===== src/rtl/uart_frame_rx.sv =====
// Frame decoder behind the UART RX FIFO: hunts for SOF/LEN/payload/XOR frames,
// buffers the payload and streams it out over valid/ready only when the checksum matches.
module uart_frame_rx #(
   parameter int unsigned MAX_LEN = 16,
   parameter logic [7:0]  SOF     = 8'h55,
   parameter int unsigned TIMEOUT = 104_167
) (
   input  logic       clk,
   input  logic       rst_n,
   input  logic       fifo_empty,
   input  logic [7:0] fifo_data,
   output logic       fifo_rd_en,
   output logic [7:0] out_data,
   output logic       out_valid,
   input  logic       out_ready,
   output logic       out_last,
   output logic       frame_ok,
   output logic       chk_err,
   output logic       len_err,
   output logic       timeout_err
);

   localparam int LW = $clog2(MAX_LEN + 1);
   localparam int AW = (MAX_LEN > 1) ? $clog2(MAX_LEN) : 1;
   localparam int GW = (TIMEOUT > 2) ? $clog2(TIMEOUT) : 1;
   localparam logic [GW-1:0] GAP_MAX   = GW'(TIMEOUT - 1);
   localparam logic [7:0]    MAX_LEN_B = 8'(MAX_LEN);

   typedef enum logic [2:0] {HUNT, LEN, PAYLOAD, CHK, SEND} state_t;

   state_t        state_q;
   logic [7:0]    mem_q [MAX_LEN];
   logic [LW-1:0] len_q, wr_ptr_q, rd_ptr_q, rd_ptr_nxt;
   logic [7:0]    chk_q;
   logic [GW-1:0] gap_q, gap_d;
   logic          byte_vld_q;
   logic          fetching, gap_expired;

   assign fetching    = (state_q == LEN) || (state_q == PAYLOAD) || (state_q == CHK);
   assign fifo_rd_en  = rst_n && (state_q != SEND) && !fifo_empty && !byte_vld_q;
   assign rd_ptr_nxt  = rd_ptr_q + LW'(1);
   assign gap_expired = fetching && (gap_q == GAP_MAX) && !byte_vld_q && !fifo_rd_en;

   // The gap restarts when a read is issued, so it reads zero while that byte is valid.
   always_comb begin
      gap_d = gap_q;
      if (!fetching || fifo_rd_en) begin
         gap_d = '0;
      end else if (gap_q != GAP_MAX) begin
         gap_d = gap_q + GW'(1);
      end
   end

   always_ff @(posedge clk) begin
      if (state_q == PAYLOAD && byte_vld_q) begin
         mem_q[wr_ptr_q[AW-1:0]] <= fifo_data;
      end
   end

   always_ff @(posedge clk) begin
      if (!rst_n) begin
         state_q     <= HUNT;
         len_q       <= '0;
         wr_ptr_q    <= '0;
         rd_ptr_q    <= '0;
         chk_q       <= '0;
         gap_q       <= '0;
         byte_vld_q  <= 1'b0;
         out_data    <= '0;
         out_valid   <= 1'b0;
         out_last    <= 1'b0;
         frame_ok    <= 1'b0;
         chk_err     <= 1'b0;
         len_err     <= 1'b0;
         timeout_err <= 1'b0;
      end else begin
         byte_vld_q  <= fifo_rd_en;
         gap_q       <= gap_d;
         frame_ok    <= 1'b0;
         chk_err     <= 1'b0;
         len_err     <= 1'b0;
         timeout_err <= 1'b0;
         if (gap_expired) begin
            timeout_err <= 1'b1;
            state_q     <= HUNT;
            wr_ptr_q    <= '0;
            gap_q       <= '0;
         end else if (byte_vld_q) begin
            unique case (state_q)
               HUNT: begin
                  if (fifo_data == SOF) begin
                     state_q <= LEN;
                     gap_q   <= '0;
                  end
               end
               LEN: begin
                  gap_q <= '0;
                  if (fifo_data == 8'h00 || fifo_data > MAX_LEN_B) begin
                     len_err <= 1'b1;
                     state_q <= HUNT;
                  end else begin
                     len_q    <= LW'(fifo_data);
                     chk_q    <= fifo_data;
                     wr_ptr_q <= '0;
                     state_q  <= PAYLOAD;
                  end
               end
               PAYLOAD: begin
                  chk_q    <= chk_q ^ fifo_data;
                  wr_ptr_q <= wr_ptr_q + LW'(1);
                  if (wr_ptr_q + LW'(1) == len_q) begin
                     state_q <= CHK;
                     gap_q   <= '0;
                  end
               end
               CHK: begin
                  gap_q <= '0;
                  if (fifo_data == chk_q) begin
                     frame_ok  <= 1'b1;
                     rd_ptr_q  <= '0;
                     out_valid <= 1'b1;
                     out_data  <= mem_q[0];
                     out_last  <= (len_q == LW'(1));
                     state_q   <= SEND;
                  end else begin
                     chk_err <= 1'b1;
                     state_q <= HUNT;
                  end
               end
               default: ;
            endcase
         end else if (state_q == SEND && out_valid && out_ready) begin
            if (out_last) begin
               out_valid <= 1'b0;
               out_last  <= 1'b0;
               state_q   <= HUNT;
            end else begin
               rd_ptr_q <= rd_ptr_nxt;
               out_data <= mem_q[rd_ptr_nxt[AW-1:0]];
               out_last <= (rd_ptr_nxt == len_q - LW'(1));
            end
         end
      end
   end

endmodule


===== config.mk =====
export PLATFORM = asap7
export DESIGN_NAME = uart_frame_rx
export DESIGN_NICKNAME = d
export VERILOG_FILES = /design/src/rtl/uart_frame_rx.sv
export SDC_FILE = /design/constraint.sdc
export NUM_CORES = 1
export LEC_CHECK = 0
export BUFFER_PORTS_ARGS = -buffer_cell BUFx4_ASAP7_75t_R
export CAP_MARGIN = 20
export CORE_UTILIZATION = 45
export CORNER = BC
export CTS_CLUSTER_DIAMETER = 40
export DETAILED_ROUTE_END_ITERATION = 16
export RECOVER_POWER = 100
export SLEW_MARGIN = 15
export SYNTH_ARGS = -nofsm -noshare
export SYNTH_HDL_FRONTEND = slang
export SYNTH_SLANG_ARGS = --single-unit

===== constraint.sdc =====
# times in ps, capacitances in fF
create_clock -name clk -period 600 [get_ports clk]
set_clock_uncertainty 15 [all_clocks]
set_input_delay 30 -clock clk [delete_from_list [all_inputs] [get_ports clk]]
set_output_delay 30 -clock clk [all_outputs]
set_load 2 [all_outputs]

* Word level (Yosys, flattened, before mapping)
Memory sizes are Yosys's and may differ from the RTL's.
Cells that the tools add are included.
** Storage, ports and cells
- Flip-flop bits (word level) :: 58
- Bits in writable memories :: 128
- Bits of input ports :: 12
- Output and inout bits :: 15
- Word-level logic and storage cells :: 123
- Memories kept :: 1
** Operators by class
- Add/subtract/negate cells :: 4
- $lt $le $gt $ge :: 1
- Equal/unequal tests :: 19
- Mux-type cells :: 44
- Bitwise operators :: 7
- Reduce and logical (&&, ||, !) cells :: 33
** Memory list
- mem_q :: depth 16, bits a word 8, rd ports 2, clocked after memory_dff 0, wr ports 1, line 32 : logic [7:0] mem_q [MAX_LEN];
** Operators with widths (count)
- 2-to-1 mux 17 bit :: 5
- one-hot mux 17 bit (3 select lines) :: 1
- 2-to-1 mux 8 bit :: 6
- 2-to-1 mux 5 bit :: 6
- 2-to-1 mux 3 bit :: 6
- adder 17 x 1 -> 17 bit, second input constant :: 1
- == test 17 bit, second input constant :: 1
- != test 17 bit, second input constant :: 1
- 2-to-1 mux 1 bit :: 16
- one-hot mux 8 bit (2 select lines) :: 1
- AND reduction 5 bit :: 3
- one-hot mux 3 bit (4 select lines) :: 1
- AND reduction 4 bit :: 3
- adder 5 x 1 -> 5 bit, second input constant :: 2
- == test 5 bit :: 2
- one-hot mux 5 bit (2 select lines) :: 1
- logical AND 1 bit :: 9
- == test 8 x 7 -> 1 bit, second input constant :: 1
- == test 8 bit :: 1
- > comparator 8 x 5 -> 1 bit, second input constant :: 1
- logical NOT 8 bit :: 1
- OR reduction 4 bit :: 2
- XOR 8 bit :: 1
- == test 3 x 2 -> 1 bit, second input constant :: 2
- other kinds (17) :: 34

* Logic depth before layout (Yosys ltp)
Gate-level depths: netlist (run 1).
- Word-level depth :: 9
- Gate-level depth with buffers :: 9
- Gate-level depth less buffers :: 6

* Worst setup path after synthesis (run 1)
No wires, ideal clock.
- Kind :: register to register
- Start :: register gap_q[0]
- End :: register gap_q[16]
- Library setup time :: 14.9 ps
- Data arrival time :: 222.8 ps
- Data required time :: 570.1 ps
- Setup slack :: 347.3 ps
- Cell stages (with the launch flop) :: 7
- Path buffers :: 0
- Clock period less this slack :: 252.7 ps
- Path through :: DFFHQNx1 OR5x1 OR4x1 OR4x1 OR2x2 XOR2x2 AND2x4
** On the way
- Cells in the longest elaborated chain, start to end :: 6
- Elaborated cells between the ends (all ways) :: 13
- Classes of those cells :: 1 x add/sub; 2 x eq/ne; 6 x mux; 4 x reduce/logical
** RTL lines
- from (decl) :: line 35 : logic [GW-1:0] gap_q, gap_d;
- from (signal assigned) :: line 78 : gap_q <= gap_d;
- adder 17 x 1 -> 17 bit / != test 17 bit (equally long branches) :: line 50, 49
- 2-to-1 mux 17 bit :: line 49 : end else if (gap_q != GAP_MAX) begin
- 2-to-1 mux 17 bit :: line 47 : if (!fetching || fifo_rd_en) begin
- 2-to-1 mux 17 bit, on equally long branches :: line 91, 111
- one-hot mux 17 bit (3 select lines) :: line 89 : unique case (state_q)
- 2-to-1 mux 17 bit :: line 88 : end else if (byte_vld_q) begin
Several ways; a longest one is shown, not always the timed one.
A chain may end at the register's enable or synchronous reset.

* Worst setup path in the final report (run 1)
- Start :: register byte_vld_q
- End :: memory mem_q[2][5]
** On the way
- Cells in the longest elaborated chain, start to end :: 3
** RTL lines
- from (decl) :: line 36 : logic byte_vld_q;
- from (signal assigned) :: line 77 : byte_vld_q <= fifo_rd_en;
- logical AND 1 bit :: line 55 : if (state_q == PAYLOAD && byte_vld_q) begin
- 2-to-1 mux 1 bit :: line 55
- 2-to-1 mux 1 bit (implied by the code) :: line 56 : mem_q[wr_ptr_q[AW-1:0]] <= fifo_data;
- to (decl) :: line 32
Every way passes these cells.

==> results.toml, run 1 <==
[floorplan]
die-area_um2 = 366.1
num_rows = 63
num_io_pins = 27
core_area_um2 = 290.3
die_h_um = 19.14
start_util = 0.4552
die_w_um = 19.14

[sta]
max_freq_mhz = 2554
rsz0062_at_grt = "false"
post-route-min-period_ps = 391.6
timing.final.crit_share = 0.6527
max_slew_margin = 0.4931
tightest_slew_ps = 162.2
fin_hold_ws_ps = 6.252
hold_violations = 0
finalSetupViolations = 0
tns_ps = 0
maxSlewViolCount = 0

[detailed_routing]
drtAntennaViolNets = 0
vias_per_cell = 7.706
drt_wl_total_um = 2746
route.m4.wl_um = 182
wl_per_cell_um = 2.422
wl_m2_um = 1263
firstDrtPassIters = 4
wl_m3_um = 1260
drt-initial-drc-count = 218
vias = 8739
highest_layer = "M5"
drc = 0

[critical_path]
r2r_start = "byte_vld_q"
crit_arrival_ps = 438
r2r_end = "mem_q[2][5]"
critPathLaunch = "byte_vld_q"
crit_fanout = 25
cp-endpoint = "mem_q[2][5]"
endpoint_kind = "flip-flop"
rrSetupSlack_ps = 208
reg2reg_depth = 6
worstSetupPathType = "reg2reg"
start_kind = "flip-flop"
crit_required_ps = 647

[synth]
synthFlopType = "DFFHQNx1"
yosysWarnings = 1
netlist_area_um2 = 132.1
ys_types = 40
ys_seq_area_frac = 0.4105
synth_area_per_cell_um2 = 0.1320
ys_async_sr_fraction = 0
synth_fp_nets = 1013
ys_ff_latch = 186
syn_inst = 1001

[grt]
grt_usage = 0.09108
grt_pass1_wl_um = 4185
grt_max_degree = 51
grt_pass1_vias = 7672
overflow = 0

[placement]
place.gp.congestion = 0.5629
placed_area_um2 = 132.3
port_buffers = 26
hpwl_um = 1768
dp_cells = 1072

[cells_and_area]
final_common_cell = "DFFHQNx1"
fin_area_um2 = 141.0
stdcell_count = 1134
drive_gt1_frac = 0.2857
final_cell_mix = "186 x DFFHQNx1, 151 x AO21x1, 130 x NOR2x1, 55 x INVx1, 51 x NAND2x1"
diodes = 0
fin_nets = 1007
area_delta_synth_final_pct = 6.710

[cts]
cts_tree = "built"
clk_latency_ps = 65
cts.sinks = 186
post-cts-setup-buffers = 0
clockBufferDepth = 2
cts_buffers = 17
h-tree-depth = 4
cts.clk_slew.worst_paths_ps = 17
cts_root_buffer = "BUFx4"

[power_and_ir_drop]
power_density_mw_per_mm2 = 6830
power.leakage_nw = 96.22
vdd_drop_max_mv = 3.036

[run]
cap_violations = 0

[outcome]
status = "complete, no violations"

[worst_hold_path]
holdCritPathClass = "in2reg"
-- worst max-delay path: stages, from the launching register on --
cell and delay, ps:
DFFHQNx1 90, INVx1 71, AND4x1 70, AND3x1 35, AND3x1 60, NOR2x1 16, AO21x1 18
-- metal layers --
layer / vias to the layer above / track usage
M4: 44 / 0.01993
M7: - / 0
M3: 346 / 0.1696
M1: 3465 / -
M5: 0 / 0.01737
M6: 0 / 0
M2: 4884 / 0.2384
-- per-stage QoR --
| step | worst slack, ps | total power [mW] | util |
|---|---|---|---|
| final | 208.4 | 0.9629 | 0.4857 |
| after global routing | 197.3 | 0.9800 | 0.4857 |
| after detailed placement | 247.6 | 0.5059 | 0.4557 |
| after CTS | 250.2 | 0.9670 | 0.4862 |
| after floorplan | 347.3 | 0.5012 | - |
| after global placement | 250.6 | 0.5060 | 0.4557 |
-- worst min path at each step --
stage	start	endpoint	slack [ps]	depth (start not counted)
6_report	fifo_data[7]	mem_q[3][7]	6	4
5_1_grt	fifo_data[7]	mem_q[1][7]	3	4
4_1_cts	fifo_empty	byte_vld_q	0.2	5
3_5_place_dp	mem_q[15][1]	mem_q[15][1]	30	2
3_3_place_gp	mem_q[14][0]	mem_q[14][0]	30	2
2_1_floorplan	mem_q[15][0]	mem_q[15][0]	28	2
-- power by group --
group | total (mW) | leakage [nW] | switching [mW] | internal (mW)
combinational | 0.0260 | 59.4 | 0.0156 | 0.0103
sequential | 0.468 | 30.7 | 0.00125 | 0.467
clock | 0.469 | 6.10 | 0.198 | 0.271
-- sequential cells by signal, summed over array words and instances (netlist names) --
| signal | flops |
|---|---|
| len_q | 5 |
| gap_q | 17 |
| len_err | 1 |
| frame_ok | 1 |
| wr_ptr_q | 5 |
| rd_ptr_q | 5 |
| chk_err | 1 |
| timeout_err | 1 |
| mem_q | 128 |
| out_valid | 1 |
| chk_q | 8 |
| state_q | 3 |
| byte_vld_q | 1 |
| out_last | 1 |
| out_data | 8 |
-- cells in the mapped netlist, drive strengths merged (2+ instances only) --
library cell,n,area share
AOI21,6,0.0053
AND4,20,0.016
OR2,23,0.015
AOI211,11,0.015
AND2,33,0.023
OR3,27,0.018
NOR3,3,0.0036
BUF,83,0.049
XOR2,5,0.0061
OR4,9,0.0070
OA222,10,0.013
DFFHQN,186,0.41
OA22,8,0.0088
OA211,39,0.034
OR5,2,0.0018
NOR2,130,0.086
AND3,29,0.020
NAND2,51,0.034
INV,55,0.018
AO32,26,0.023
AO21,151,0.10
AO221,4,0.0044
AND5,5,0.0071
OAI21,8,0.0071
XNOR2,25,0.030
OA21,45,0.035
NAND3,5,0.0061
-- area by class of cell --
cell class	instances	area [um2]
clock buffers	23	5.424
clock inverters	9	1.385
fillers	1438	149.3
inverters	55	2.406
multi-input cells	677	68.80
flip-flops and latches	186	54.24
well taps	126	3.674
repair buffers	58	5.059
-- what timing repair did --
action,CTS,global route
resized for setup,0,0
setup endpoints to repair,0,0
hold endpoints to repair,147,2
hold buffers,28,2
-- logic make-up (layout without fill, tap and decap cells) --
logic type      Yosys count  in the layout  share of synthesized area
xor+xnor                 30             30                    0.03653
flops                   186            186                     0.4105
simple gates            337            337                     0.2377
compound gates          310            310                     0.2484
buf+inv                 138            145                    0.06687
Power figures use the tool's default switching activity.
==> inputs of run 2 (changes only) <==
clock period = 370 ps   (was 600 ps; I/O delays follow)
==> run 2 against run 1 <==
  * Utilization increased by 0.16 points
  * Maximum frequency increased by 31%
  * Combinational power increased by 80%
  * Worst hold slack got worse by 0.28 ps
  * Routed wire length increased by 5.0%
  * Cell count increased by 0.97%
  * Critical path type unchanged
  * Largest power group unchanged
==> results.toml, run 2 (synthesis results as in run 1) <==
[cells_and_area]
largest_reg_flops = 128
area_delta_synth_final_pct = 7.052
final_common_cell = "DFFHQNx1"
fillers = 1454
fin_nets = 1020
stdcell_count = 1145
diodes = 0
final_cell_mix = "186 x DFFHQNx1, 151 x AO21x1, 130 x NOR2x1, 54 x INVx1, 51 x NAND2x1"
fin_util = 0.4873
drive_gt1_frac = 0.2934

[cts]
clockBufferDepth = 2
clk_latency_ps = 68
cts_resized = 0
cts.clk_slew.worst_paths_ps = 14
cts_hold_buf = 38
cts_tree = "built"
cts.sinks = 186
cts_root_buffer = "BUFx4"
cts_buffers = 17
h-tree-depth = 4
post-cts-setup-buffers = 0

[critical_path]
start_kind = "flip-flop"
path_buf_inv = 1
path_cells = "BUFx2 -> OA22x2 -> AO32x1 -> OA211x2 -> OR3x1 -> NAND3x1 -> AO32x1"
crit_top_cell = "AO32x1"
worstSetupPathType = "reg2reg"
critPathLaunch = "rd_ptr_q[0]"
endpoint_kind = "flip-flop"
crit_fanout = 29
crit_required_ps = 409
slowest_stage = "DFFHQNx1"
slowest_delay_ps = 73
critical-path-top-delay-family = "compound AO/OA/AOI/OAI gates"
crit_arrival_ps = 338
r2r_start = "rd_ptr_q[0]"

[floorplan]
num_io_pins = 27
die-area_um2 = 366.1
die_w_um = 19.14
core_area_um2 = 290.3
num_rows = 63
die_h_um = 19.14
start_util = 0.4552

[detailed_routing]
wl_per_cell_um = 2.519
vias_per_cell = 7.787
firstDrtPassIters = 4
drtAntennaViolNets = 0
drt_wl_total_um = 2884
vias = 8916
drc = 0
drt-initial-drc-count = 236

[sta]
tns_ps = 0
hold_violations = 0
max_freq_mhz = 3353
fin_hold_ws_ps = 5.973
max_slew_margin = 0.6113
timing.final.crit_share = 0.8061
post-route-min-period_ps = 298.2
tightest_slew_ps = 124.4
finalSetupViolations = 0
rsz0062_at_grt = "false"
maxSlewViolCount = 0

[placement]
hpwl_um = 1835
dp_cells = 1077
place.gp.congestion = 0.5788
port_buffers = 26

[grt]
grt_pass1_wl_um = 4367
overflow = 0
grt_max_degree = 45
grt_usage = 0.09618
grt_pass1_vias = 7763

[power_and_ir_drop]
vdd_drop_max_mv = 4.003
power.leakage_nw = 96.94
power_density_mw_per_mm2 = 11070

[outcome]
status = "complete, no violations"

[worst_hold_path]
holdCritPathClass = "in2reg"
hold_start = "fifo_data[6]"

[run]
cap_violations = 0
==> run 2: cell type report <==
class / instances / area (um2) / share of cell area
timing repair buffer: 71 / 5.978 / 0.04226
clock inverter: 4 / 0.3791 / 0.002680
tap: 126 / 3.674 / 0.02598
inverter: 55 / 2.420 / 0.01711
clock buffer: 26 / 5.963 / 0.04216
multi-input combinational: 677 / 68.79 / 0.4863
sequential: 186 / 54.24 / 0.3835
==> run 2: final timing paths <==
path | endpoint | slack [ps] | depth (start not counted)
max | out_data[1] | 72 | 7
min | len_err | 6 | 6
max reg2reg | out_data[1] | 72 | 7
min reg2reg | mem_q[15][1] | 30 | 2
==> run 2: worst reg2reg max path: cells and delay by family (launching register included) <==
kind	cells	stage delay (ps)
compound gates	4	111
flops	1	73
buf+inv	1	56
simple gates	2	35
==> run 2: where the power goes <==
group	switching, mW	internal, mW
Clock	0.294	0.467
Combinational	0.0287	0.0179
Sequential	0.000207	0.757
Total	0.323	1.24
==> run 2: per-stage QoR <==
stage	power, mW	instance area, um2	setup slack [ps]
after detailed placement	0.8210	132.6	81.02
after CTS	1.573	141.8	84.34
after global placement	0.8212	132.6	86.21
after floorplan	0.8127	132.1	117.3
final	1.566	141.4	71.75
after global routing	1.593	141.4	65.59
==> run 2: routing by layer <==
layer	up-vias	global-route usage	wire length (um)
M1	3489	-	-
M2	5005	0.2483	1292
M4	42	0.02293	221
M5	0	0.02062	41
M7	-	0	0
M3	380	0.1789	1327
M6	0	0	0
==> inputs of run 3 (changes only) <==
ABC_AREA = 1   (was unset)
clock period = 300 ps   (was 370 ps; I/O delays follow)
==> run 3 against run 2 <==
  * First-iteration DRC count shrank 20%
  * Worst setup slack lost 47 ps
  * Global-route usage fell by 0.38 points
  * Sequential cell count did not move
  * Combinational power rose to 2.8 times the previous value
  * Synthesized cell count is 11% higher
  * Utilization is 1.5 points higher
  * Sequential power rose by 25%
  * Largest cell class unchanged
  * Total power is 26% higher
==> results.toml, run 3 <==
[detailed_routing]
firstDrtPassIters = 6
drt_wl_total_um = 2871
drtAntennaViolNets = 0
drc = 0
vias_per_cell = 6.970
wl_per_cell_um = 2.202
vias = 9089
drt-initial-drc-count = 188

[critical_path]
start_kind = "flip-flop"
slowest_delay_ps = 48
crit_fanout = 16
worstSetupPathType = "reg2reg"
crit_arrival_ps = 317
crit_required_ps = 342
path_cells = "INVx1 -> AND3x1 -> AND2x2 -> AND3x1 -> NAND2x1 -> NAND2x1 -> OA21x2 -> BUFx2"
slowest_stage = "DFFHQNx1"
endpoint_kind = "flip-flop"

[synth]
ys_async_sr_fraction = 0
synthFlopType = "DFFHQNx1"
yosys-top-cells-count = "186 x DFFHQNx1, 143 x NAND2x1, 142 x NOR2x1, 123 x INVx1, 93 x AO21x1"
ys_ff_latch = 186
yosysWarnings = 1
synth_top_cell_area_share = 0.3818
synth_area_leader_cell = "DFFHQNx1"
synth_area_per_cell_um2 = 0.1280
synthMostInstantiatedCell = "DFFHQNx1"
synth_fp_nets = 1122
ys_types = 35
syn_inst = 1110
ys_seq_area_frac = 0.3818
netlist_area_um2 = 142.1
netlist_top_cells_area = "DFFHQNx1 38%, NAND2x1 8.8%, NOR2x1 8.7%, AOI22x1 6.4%, AO21x1 5.7%"

[floorplan]
core_area_um2 = 310.8
die_w_um = 19.77
die-area_um2 = 390.8
start_util = 0.4570
die_h_um = 19.77
num_rows = 65
num_io_pins = 27

[cts]
clockBufferDepth = 2
cts_resized = 0
post-cts-setup-buffers = 0
cts_root_buffer = "BUFx4"
cts_buffers = 17
h-tree-depth = 4
cts.clk_slew.worst_paths_ps = 15
cts.sinks = 186
cts_tree = "built"
clk_latency_ps = 66

[placement]
hpwl_um = 1964
place.gp.congestion = 0.5994
port_buffers = 26

[worst_hold_path]
holdCritPathClass = "in2reg"

[grt]
grt_pass1_vias = 8231
grt_max_degree = 33
grt_usage = 0.09237
overflow = 0
grt_pass1_wl_um = 4446

[cells_and_area]
fillers = 1656
area_delta_synth_final_pct = 9.800
diodes = 0
multi_input_area_um2 = 77.13
final_common_cell = "DFFHQNx1"
fin_nets = 1173
seq_area_um2 = 54.24
final_cell_mix = "186 x DFFHQNx1, 143 x NAND2x1, 142 x NOR2x1, 124 x INVx1, 93 x AO21x1"
drive_gt1_frac = 0.2342
largest_reg_flops = 128

[outcome]
status = "complete, no violations"

[sta]
finalSetupViolations = 0
maxSlewViolCount = 0
rsz0062_at_grt = "false"
post-route-min-period_ps = 275.3
max_slew_margin = 0.6022
max_freq_mhz = 3633
timing.final.crit_share = 0.9175
tns_ps = 0
tightest_slew_ps = 127.3
hold_violations = 0
fin_hold_ws_ps = 5.803

[power_and_ir_drop]
vdd_drop_max_mv = 3.896
power.leakage_nw = 97.80
power_density_mw_per_mm2 = 12690

[run]
cap_violations = 0
==> run 3: cell count changes after synthesis, sizes merged, moves of 27 or more <==
cell,previous run,this run
OA21,45,77
AOI22,1,62
AOI21,6,62
XOR2,5,32
OAI21,8,37
NAND2,51,144
AO21,151,93
OA211,39,1
INV,55,127
==> run 3: kinds of logic after synthesis <==
| logic type | Yosys count | share of synthesized area |
|---|---|---|
| flip-flops | 186 | 0.3818 |
| XOR/XNOR | 38 | 0.04290 |
| buffers and inverters | 188 | 0.07440 |
| AND/OR/NAND/NOR | 363 | 0.2395 |
| AO/OA/AOI/OAI | 335 | 0.2614 |
==> run 3: worst max-delay path: cells and delay by family (launching register included) <==
kind,cells,cell delay (ps)
flops,1,48
simple gates,5,154
compound gates,1,18
buf+inv,2,26
==> run 3: timing repair <==
| item | 4_1_cts | 5_1_grt |
|---|---|---|
| hold endpoints to repair | 114 | 0 |
| hold buffers | 42 | 0 |
| endpoints found under the setup margin | 0 | 0 |
==> run 3: worst paths after layout <==
path	start	end	slack, ps	depth (start not counted)
worst min register to register	state_q[1]	state_q[1]	28	1
worst max-delay path	state_q[1]	mem_q[6][3]	25	8
worst max register to register	state_q[1]	mem_q[6][3]	25	8
worst min-delay path	out_ready	rd_ptr_q[4]	6	6
==> run 3: metrics by stage <==
stage | util | power, mW | instances | setup slack (ps) | cell area (um2)
2_1_floorplan | - | 1.079 | 1110 | 53.71 | 142.1
3_3_place_gp | 0.4708 | 1.100 | 1230 | 42.39 | 146.3
3_5_place_dp | 0.4708 | 1.100 | 1230 | 42.99 | 146.3
4_1_cts | 0.5028 | 1.991 | 1304 | 34.43 | 156.3
5_1_grt | 0.5018 | 2.023 | 1304 | 14.42 | 156.0
6_report | 0.5018 | 1.980 | 1304 | 24.75 | 156.0
==> run 3: per-layer routing <==
layer	vias up	wire length [um]	GRT usage
M6	0	0	0
M3	269	1394	0.1835
M2	5044	1287	0.2281
M5	0	49	0.01678
M1	3720	-	-
M4	56	140	0.02059
M7	-	0	0
==> run 3: where the power goes <==
group / internal (mW) / switching [mW]
Clock: 0.483 / 0.417
Combinational: 0.0506 / 0.0784
Sequential: 0.944 / 0.00610
Total: 1.48 / 0.502
==> run 3: layout make-up <==
class	instances	area share
timing repair buffer	93	0.05356
tap	130	0.02430
clock buffer	21	0.03019
multi-input combinational	736	0.4944
inverter	127	0.03589
clock inverter	11	0.01393
sequential	186	0.3477
